--- config.mk ---
export PLATFORM = ihp-sg13g2
export DESIGN_NAME = mem_seq_ctrl_flat
export DESIGN_NICKNAME = d
export VERILOG_FILES = /design/src/rtl/mem_ctrl_pkg.sv /design/src/rtl/mem_seq_ctrl_if.sv /design/src/rtl/req_edge_det.sv /design/src/rtl/mem_seq_ctrl.sv /design/src/flat_wrapper.sv
export SDC_FILE = /design/constraint.sdc
export NUM_CORES = 1
export LEC_CHECK = 0
export BUFFER_PORTS_ARGS = -buffer_cell sg13g2_buf_2
export CAP_MARGIN = 10
export CORE_MARGIN = 35
export CORE_UTILIZATION = 55
export CTS_CLUSTER_SIZE = 6
export DETAILED_ROUTE_END_ITERATION = 8
export PLACE_DENSITY = 0.85
export SLEW_MARGIN = 0
export SYNTH_ARGS = -nofsm -noshare
export SYNTH_HDL_FRONTEND = slang
export SYNTH_SLANG_ARGS = --single-unit
--- constraint.sdc ---
create_clock -name clk -period 2.1 [get_ports clk]
set_input_delay 0.21 -clock clk [delete_from_list [all_inputs] [get_ports clk]]
set_output_delay 0.21 -clock clk [all_outputs]
set_load 0.02 [all_outputs]
--- src/rtl/mem_ctrl_pkg.sv ---
// Shared definitions for the external SRAM sequencer: one-hot state encodings
// (also decoded by hexDisplay) and the timeout counter width.
package mem_ctrl_pkg;

    localparam int STATE_W   = 12;
    localparam int TIMEOUT_W = 8;

    typedef enum logic [STATE_W-1:0] {
        IDLE       = 12'h001,
        READ_ST0   = 12'h002,
        READ_ST1   = 12'h004,
        READ_ST2   = 12'h008,
        READ_WAIT  = 12'h010,
        READ_DONE  = 12'h020,
        WRITE_ST0  = 12'h040,
        WRITE_ST1  = 12'h080,
        WRITE_ST2  = 12'h100,
        WRITE_ST3  = 12'h200,
        WRITE_ST4  = 12'h400,
        WRITE_WAIT = 12'h800
    } state_e;

endpackage

--- src/rtl/mem_seq_ctrl_if.sv ---
// SRAM-side bus of the sequencer: address/data/strobes out, read data and ack back.
interface mem_seq_ctrl_if #(
    parameter int ADDR_W = 20
);

    // Handshake: the controller holds cs_n/oe_n (read) or cs_n (write) asserted in
    // the wait state until it samples mem_ack=1 on a rising clk edge; that edge
    // completes the transfer and mem_rdata is captured on it. No ack means timeout.
    logic [ADDR_W-1:0] mem_addr;
    logic [15:0]       mem_wdata;
    logic [15:0]       mem_rdata;
    logic              mem_oe_n;
    logic              mem_cs_n;
    logic              mem_we_n;
    logic              mem_ack;

    modport master (
        output mem_addr, mem_wdata, mem_oe_n, mem_cs_n, mem_we_n,
        input  mem_rdata, mem_ack
    );

    modport slave (
        input  mem_addr, mem_wdata, mem_oe_n, mem_cs_n, mem_we_n,
        output mem_rdata, mem_ack
    );

endinterface

--- src/rtl/req_edge_det.sv ---
// Registered rising-edge detector: pulses while the level is high and was low at
// the previous clock, so a held request never retriggers.
module req_edge_det (
    input  logic clk,
    input  logic rst_n,
    input  logic level,
    output logic rise
);

    logic prev_q;
    logic prev_d;

    always_comb prev_d = level;

    always_ff @(posedge clk or negedge rst_n) begin
        if (!rst_n) prev_q <= 1'b0;
        else        prev_q <= prev_d;
    end

    assign rise = level & ~prev_q;

endmodule

--- src/rtl/mem_seq_ctrl.sv ---
// Sequencing FSM for the asynchronous 16-bit SRAM: steps the strobes through fixed
// setup/strobe/hold phases per request, then waits for mem_ack or times out.
module mem_seq_ctrl
    import mem_ctrl_pkg::*;
#(
    parameter int ADDR_W      = 20,
    parameter int TIMEOUT_CYC = 255
) (
    input  logic               clk,
    input  logic               rst_n,
    input  logic               rd_req,
    input  logic               wr_req,
    input  logic [ADDR_W-1:0]  addr,
    input  logic [15:0]        wdata,
    mem_seq_ctrl_if.master     mem,
    output logic [STATE_W-1:0] state,
    output logic [15:0]        rd_data,
    output logic               busy,
    output logic               done,
    output logic               err
);

    localparam logic [TIMEOUT_W-1:0] TO_LAST = TIMEOUT_W'(TIMEOUT_CYC - 1);

    logic rd_rise;
    logic wr_rise;

    req_edge_det u_rd_edge (.clk(clk), .rst_n(rst_n), .level(rd_req), .rise(rd_rise));
    req_edge_det u_wr_edge (.clk(clk), .rst_n(rst_n), .level(wr_req), .rise(wr_rise));

    state_e               state_q,     state_d;
    logic [TIMEOUT_W-1:0] cnt_q,       cnt_d;
    logic [ADDR_W-1:0]    addr_q,      addr_d;
    logic [15:0]          wdata_q,     wdata_d;
    logic [15:0]          mem_wdata_q, mem_wdata_d;
    logic [15:0]          rd_data_q,   rd_data_d;
    logic                 cs_n_q,      cs_n_d;
    logic                 we_n_q,      we_n_d;
    logic                 oe_n_q,      oe_n_d;
    logic                 done_q,      done_d;
    logic                 err_q,       err_d;
    logic                 timed_out;

    // Ack is tested before the timeout, so an ack on the last allowed cycle wins.
    assign timed_out = (cnt_q == TO_LAST);

    always_comb begin
        state_d   = state_q;
        cnt_d     = cnt_q;
        addr_d    = addr_q;
        wdata_d   = wdata_q;
        rd_data_d = rd_data_q;
        done_d    = 1'b0;
        err_d     = 1'b0;
        case (state_q)
            IDLE: begin
                if (rd_rise) begin
                    state_d = READ_ST0;
                    addr_d  = addr;
                end else if (wr_rise) begin
                    state_d = WRITE_ST0;
                    addr_d  = addr;
                    wdata_d = wdata;
                end
            end
            READ_ST0: state_d = READ_ST1;
            READ_ST1: state_d = READ_ST2;
            READ_ST2: begin
                state_d = READ_WAIT;
                cnt_d   = '0;
            end
            READ_WAIT: begin
                if (mem.mem_ack) begin
                    rd_data_d = mem.mem_rdata;
                    state_d   = READ_DONE;
                    done_d    = 1'b1;
                end else if (timed_out) begin
                    state_d = IDLE;
                    err_d   = 1'b1;
                end else begin
                    cnt_d = cnt_q + TIMEOUT_W'(1);
                end
            end
            READ_DONE: if (!rd_req) state_d = IDLE;
            WRITE_ST0: state_d = WRITE_ST1;
            WRITE_ST1: state_d = WRITE_ST2;
            WRITE_ST2: state_d = WRITE_ST3;
            WRITE_ST3: state_d = WRITE_ST4;
            WRITE_ST4: begin
                state_d = WRITE_WAIT;
                cnt_d   = '0;
            end
            WRITE_WAIT: begin
                if (mem.mem_ack) begin
                    state_d = IDLE;
                    done_d  = 1'b1;
                end else if (timed_out) begin
                    state_d = IDLE;
                    err_d   = 1'b1;
                end else begin
                    cnt_d = cnt_q + TIMEOUT_W'(1);
                end
            end
            default: state_d = IDLE;
        endcase

        // Strobes are decoded from the next state so they change with the state.
        cs_n_d      = !(state_d inside {READ_ST1, READ_ST2, READ_WAIT,
                                        WRITE_ST2, WRITE_ST3, WRITE_ST4, WRITE_WAIT});
        oe_n_d      = !(state_d inside {READ_ST2, READ_WAIT});
        we_n_d      = (state_d != WRITE_ST3);
        mem_wdata_d = (state_d inside {WRITE_ST1, WRITE_ST2, WRITE_ST3, WRITE_ST4, WRITE_WAIT})
                      ? wdata_d : 16'h0000;
    end

    always_ff @(posedge clk or negedge rst_n) begin
        if (!rst_n) begin
            state_q     <= IDLE;
            cnt_q       <= '0;
            addr_q      <= '0;
            wdata_q     <= '0;
            mem_wdata_q <= '0;
            rd_data_q   <= '0;
            cs_n_q      <= 1'b1;
            we_n_q      <= 1'b1;
            oe_n_q      <= 1'b1;
            done_q      <= 1'b0;
            err_q       <= 1'b0;
        end else begin
            state_q     <= state_d;
            cnt_q       <= cnt_d;
            addr_q      <= addr_d;
            wdata_q     <= wdata_d;
            mem_wdata_q <= mem_wdata_d;
            rd_data_q   <= rd_data_d;
            cs_n_q      <= cs_n_d;
            we_n_q      <= we_n_d;
            oe_n_q      <= oe_n_d;
            done_q      <= done_d;
            err_q       <= err_d;
        end
    end

    assign mem.mem_addr  = addr_q;
    assign mem.mem_wdata = mem_wdata_q;
    assign mem.mem_cs_n  = cs_n_q;
    assign mem.mem_we_n  = we_n_q;
    assign mem.mem_oe_n  = oe_n_q;
    assign state         = state_q;
    assign rd_data       = rd_data_q;
    assign busy          = (state_q != IDLE);
    assign done          = done_q;
    assign err           = err_q;

endmodule

--- src/flat_wrapper.sv ---
// flat-port wrapper written by rule: the top's interface ports become plain ports
module mem_seq_ctrl_flat import mem_ctrl_pkg::*;
#(
    parameter int ADDR_W      = 20,
    parameter int TIMEOUT_CYC = 255
)
  (clk, rst_n, rd_req, wr_req, addr, wdata, state, rd_data, busy, done, err, mem_mem_addr, mem_mem_wdata, mem_mem_oe_n, mem_mem_cs_n, mem_mem_we_n, mem_mem_rdata, mem_mem_ack);
  mem_seq_ctrl_if #(.ADDR_W(ADDR_W)) mem_i ();
  input  logic clk;
  input  logic rst_n;
  input  logic rd_req;
  input  logic wr_req;
  input  logic [ADDR_W-1:0] addr;
  input  logic [15:0] wdata;
  output logic [STATE_W-1:0] state;
  output logic [15:0] rd_data;
  output logic busy;
  output logic done;
  output logic err;
  output wire logic [$bits(mem_i.mem_addr)-1:0] mem_mem_addr;
  output wire logic [$bits(mem_i.mem_wdata)-1:0] mem_mem_wdata;
  output wire logic [$bits(mem_i.mem_oe_n)-1:0] mem_mem_oe_n;
  output wire logic [$bits(mem_i.mem_cs_n)-1:0] mem_mem_cs_n;
  output wire logic [$bits(mem_i.mem_we_n)-1:0] mem_mem_we_n;
  input wire logic [$bits(mem_i.mem_rdata)-1:0] mem_mem_rdata;
  input wire logic [$bits(mem_i.mem_ack)-1:0] mem_mem_ack;
  assign mem_mem_addr = mem_i.mem_addr;
  assign mem_mem_wdata = mem_i.mem_wdata;
  assign mem_mem_oe_n = mem_i.mem_oe_n;
  assign mem_mem_cs_n = mem_i.mem_cs_n;
  assign mem_mem_we_n = mem_i.mem_we_n;
  assign mem_i.mem_rdata = mem_mem_rdata;
  assign mem_i.mem_ack = mem_mem_ack;
  mem_seq_ctrl #(.ADDR_W(ADDR_W), .TIMEOUT_CYC(TIMEOUT_CYC)) u_core (.clk(clk), .rst_n(rst_n), .rd_req(rd_req), .wr_req(wr_req), .addr(addr), .wdata(wdata), .mem(mem_i), .state(state), .rd_data(rd_data), .busy(busy), .done(done), .err(err));
endmodule
==> results by group <==
Synthesis
  – Yosys top cell by area: dfrbpq_1
  – Post-synth cell types: 35
  – Mapped Avg Cell Area: 22.8 sq um
  – Post-Synthesis Cells: between 300 and 400
  – Sequential share of the synthesized area: 0.613
  – Syn Std Cell Area: ~0.0076 sq mm
  – Post-synthesis register bit count: 95
  – Synthesized Nets: roughly 390
  – Top post-synthesis cells by area: dfrbpq_1, mux2_1, mux2_2, buf_8, o21ai_1
  – Synth Warn #: 1
  – Top cell type's share of synthesized area: 0.613

Finish
  – Proportion of layout cells with a drive suffix above 1: 0.338
  – Final std cells w/o fill: 494
  – Total Nets Final: 552
  – Fin area: 0.00905 sq mm
  – Area growth, synth to finish: 19.3%
  – Diode count: 0
  – # fillers: 606

Routing
  – Drt drc: 0
  – Detail Route Metal3 WL: between 7 and 8 mm
  – Wire length on Metal2: about 7.8 mm
  – Vias: 2,973
  – Top routing layer in use: Metal4
  – DR WL/cell: about 32 microns
  – Antenna-violating nets left: 0
  – Vias per inst: 6.02
  – Drt initial violations: 99
  – Metal4 WL: about 200 microns
  – Drt pass-1 iters: 4
  – Total Wirelength: 16.0 mm

Critical path
  – Worst R2R Path Depth: 5
  – Critical Path AT: 1900 ps
  – CP Data Required Time: ~2300 ps
  – RR Endpoint: u_core.cnt_q[4]$_DFFE_PN0P_
  – Worst Setup SP: u_core.state[8]$_DFF_PN0_
  – Critical Path Start Type: register
  – Launching point of the worst reg2reg path: u_core.state[8]$_DFF_PN0_
  – Critical path fanouts, max: 8
  – Crit end category: register
  – R2R setup slack: around 400 ps
  – Worst Setup EP: u_core.cnt_q[4]$_DFFE_PN0P_
  – Critical path class: reg -> reg

CTS
  – CTS Sinks: 95
  – CTS tree: built
  – CTS Buf Count: 17
  – Clk Latency, worst-skew pair: 330 ps
  – Post-CTS Setup Repair Bufs: 0
  – CTS resizes: 0
  – H-tree depth: 4
  – Root Buffer: buf_4
  – Clk buf depth: 2
  – Clock-pin slew on the worst setup and hold paths: 40 ps

Global route
  – Initial antenna violation count: 0
  – Global-route wire length before repair: 23.8 mm
  – Total track usage: 0.0606
  – Number of global-route vias before repair: between 3,000 and 4,000
  – GRT overflow: 0
  – Largest net degree at the start of global routing: 17

STA
  – TNS Setup: 0 ps
  – Setup WS post-layout: between 400 and 500 ps
  – Final hold viol count: 0
  – Fin. max-slew vios: 0
  – Unrepaired setup endpoints after global routing: no
  – Worst Max-Slew Pin Slew: 375 ps
  – Max-fanout violation count: 1
  – Skew final: between 2 and 3 ps
  – Final period util: 0.805
  – Number of setup violations in the final report: 0
  – Fin crit period: about 1700 ps
  – Slew headroom: 0.851
  – Fmax: just under 600 MHz

Floorplanning
  – Core area: 0.0133 sq mm
  – Initial Util: 0.571
  – Tapcell count: 0
  – Die Y: 187 microns
  – Die Area: 0.0351 sq mm
  – Die width: 187 microns
  – I/O pin count: 127
  – Cell row count: 30

Pwr
  – Clock power share: 0.175
  – Sw Pwr: 1.28 mW
  – Peak VDD IR: 6.27 mV
  – Reg power frac: 0.581
  – Leakage power: 329 nW
  – Total Power: 5.65 mW
  – Power density cells: 624 mW/mm^2
  – Gate power share: 0.244
  – Pint: 4.37 mW
  – Sw frac: 0.226

Place
  – Post-Place Setup Slack: 445 ps
  – Placed insts: approximately 470
  – Port Buffers: 126
  – Final HPWL from detailed placement: approximately 13 mm
  – Cell Area, Placed: 0.00862 sq mm
  – Routability Congestion: 0.569

Flow run
  – # Max-Cap Violations: 0

Status
  – Failing checks: fanout limit
  – Status: finished with violations

Min path
  – Hold Path Class: in -> reg
worst min path at each step:
stage	slack, ps	to	start	cells past startpoint
final	50	u_core.wdata_q[1]$_DFF_PN0_	wdata[1]	3
after floorplan	240	u_core.u_rd_edge.prev_q$_DFF_PN0_	rd_req	0
after CTS	40	u_core.wdata_q[1]$_DFF_PN0_	wdata[1]	3
after global routing	40	u_core.mem.mem_addr[13]$_DFFE_PN0P_	addr[13]	2
after detailed placement	300	u_core.wdata_q[6]$_DFF_PN0_	u_core.wdata_q[6]$_DFF_PN0_	2
after global placement	300	u_core.wdata_q[6]$_DFF_PN0_	u_core.wdata_q[6]$_DFF_PN0_	2
power groups by stage:
stage	clock, mW	sequential [mW]	combinational [mW]
floorplan	0	3.42	0.832
global placement	0	3.30	1.35
detailed placement	0	3.31	1.39
CTS	1.01	3.29	1.40
global route	1.07	3.32	1.49
finish	0.989	3.28	1.38
layout make-up:
type                            instances  area [sq um]  area share
Clock buffer                           17           392      0.0433
Clock inverter                          1          5.44    0.000602
Inverter                               13          70.8     0.00782
Multi-Input combinational cell        204          2490       0.275
Sequential cell                        95          4650       0.514
Timing Repair Buffer                  164          1440       0.159
routing by layer:
| metal | track usage | vias up |
|---|---|---|
| Metal1 | - | 1563 |
| Metal2 | 0.133 | 1362 |
| Metal3 | 0.111 | 48 |
| Metal4 | 0.000486 | 0 |
| Metal5 | 0 | - |
critical path: stages, from the launching register on:
cell and delay [ps]:
dfrbpq_1 250, or4_1 310, nor4_2 290, nand4_1 410, or3_1 220, a21oi_1 80
what timing repair did:
action                                  4_1_cts  5_1_grt
hold buffers                                  2        0
endpoints found under the setup margin        0        0
endpoints found under the hold margin         2        0
flip-flops by register name, indices dropped and copies added, names as in the netlist, 8 cells and up:
register              count
u_core.mem.mem_addr      20
u_core.mem.mem_wdata     16
u_core.rd_data           16
u_core.wdata_q           16
u_core.state             12
u_core.cnt_q              8
cell families (layout without fill, tap and decap cells):
group / count (synthesis) / in the layout / synth area share
simple gates: 111 / 111 / 0.146
flops: 95 / 95 / 0.613
mux: 48 / 48 / 0.118
compound gates: 36 / 36 / 0.0469
buf+inv: 33 / 195 / 0.0586
xor+xnor: 9 / 9 / 0.0172
placed cells by master (no fill, tap or decap):
master	count
a21o_1	3
and4_1	1
nand2b_1	3
nor2b_2	5
nor4_2	4
nor2_2	1
nand3_1	4
o21ai_1	18
buf_1	35
and2_1	6
and3_1	2
mux2_1	36
buf_4	1
nor2b_1	14
xor2_1	5
inv_1	14
a221oi_1	3
or2_1	3
xnor2_1	4
nor2_1	19
or4_1	5
dlygate4sd3_1	2
buf_8	16
nor4_1	10
or3_1	5
buf_2	127
dfrbpq_1	95
nor3_1	4
mux2_2	12
a22oi_1	1
nand3b_1	1
nand2_1	16
a21oi_1	11
nand4_1	7
or2_2	1
synthesized netlist by cell type:
cell type,count
a221oi_1,3
nor4_1,10
nor2b_1,14
nor2b_2,5
nor3_1,4
inv_1,13
mux2_1,36
buf_8,7
nand3b_1,1
or4_1,5
buf_16,2
nand2_1,16
a22oi_1,1
mux2_2,12
nor2_2,1
nand3_1,4
buf_4,4
or2_1,3
nor4_2,4
or2_2,1
nor2_1,19
nand4_1,7
o21ai_1,18
xor2_1,5
and3_1,2
and4_1,1
buf_1,2
a21oi_1,11
dfrbpq_1,95
nand2b_1,3
buf_2,5
and2_1,6
a21o_1,3
or3_1,5
xnor2_1,4
per-stage QoR:
| stage | utilization | hold WS [ps] |
|---|---|---|
| after floorplan | - | 242 |
| after global placement | 0.649 | 303 |
| after detailed placement | 0.649 | 298 |
| after CTS | 0.681 | 36.0 |
| after global routing | 0.681 | 36.3 |
| final | 0.681 | 50.3 |
Note: power is estimated with default switching activity, not from simulation.
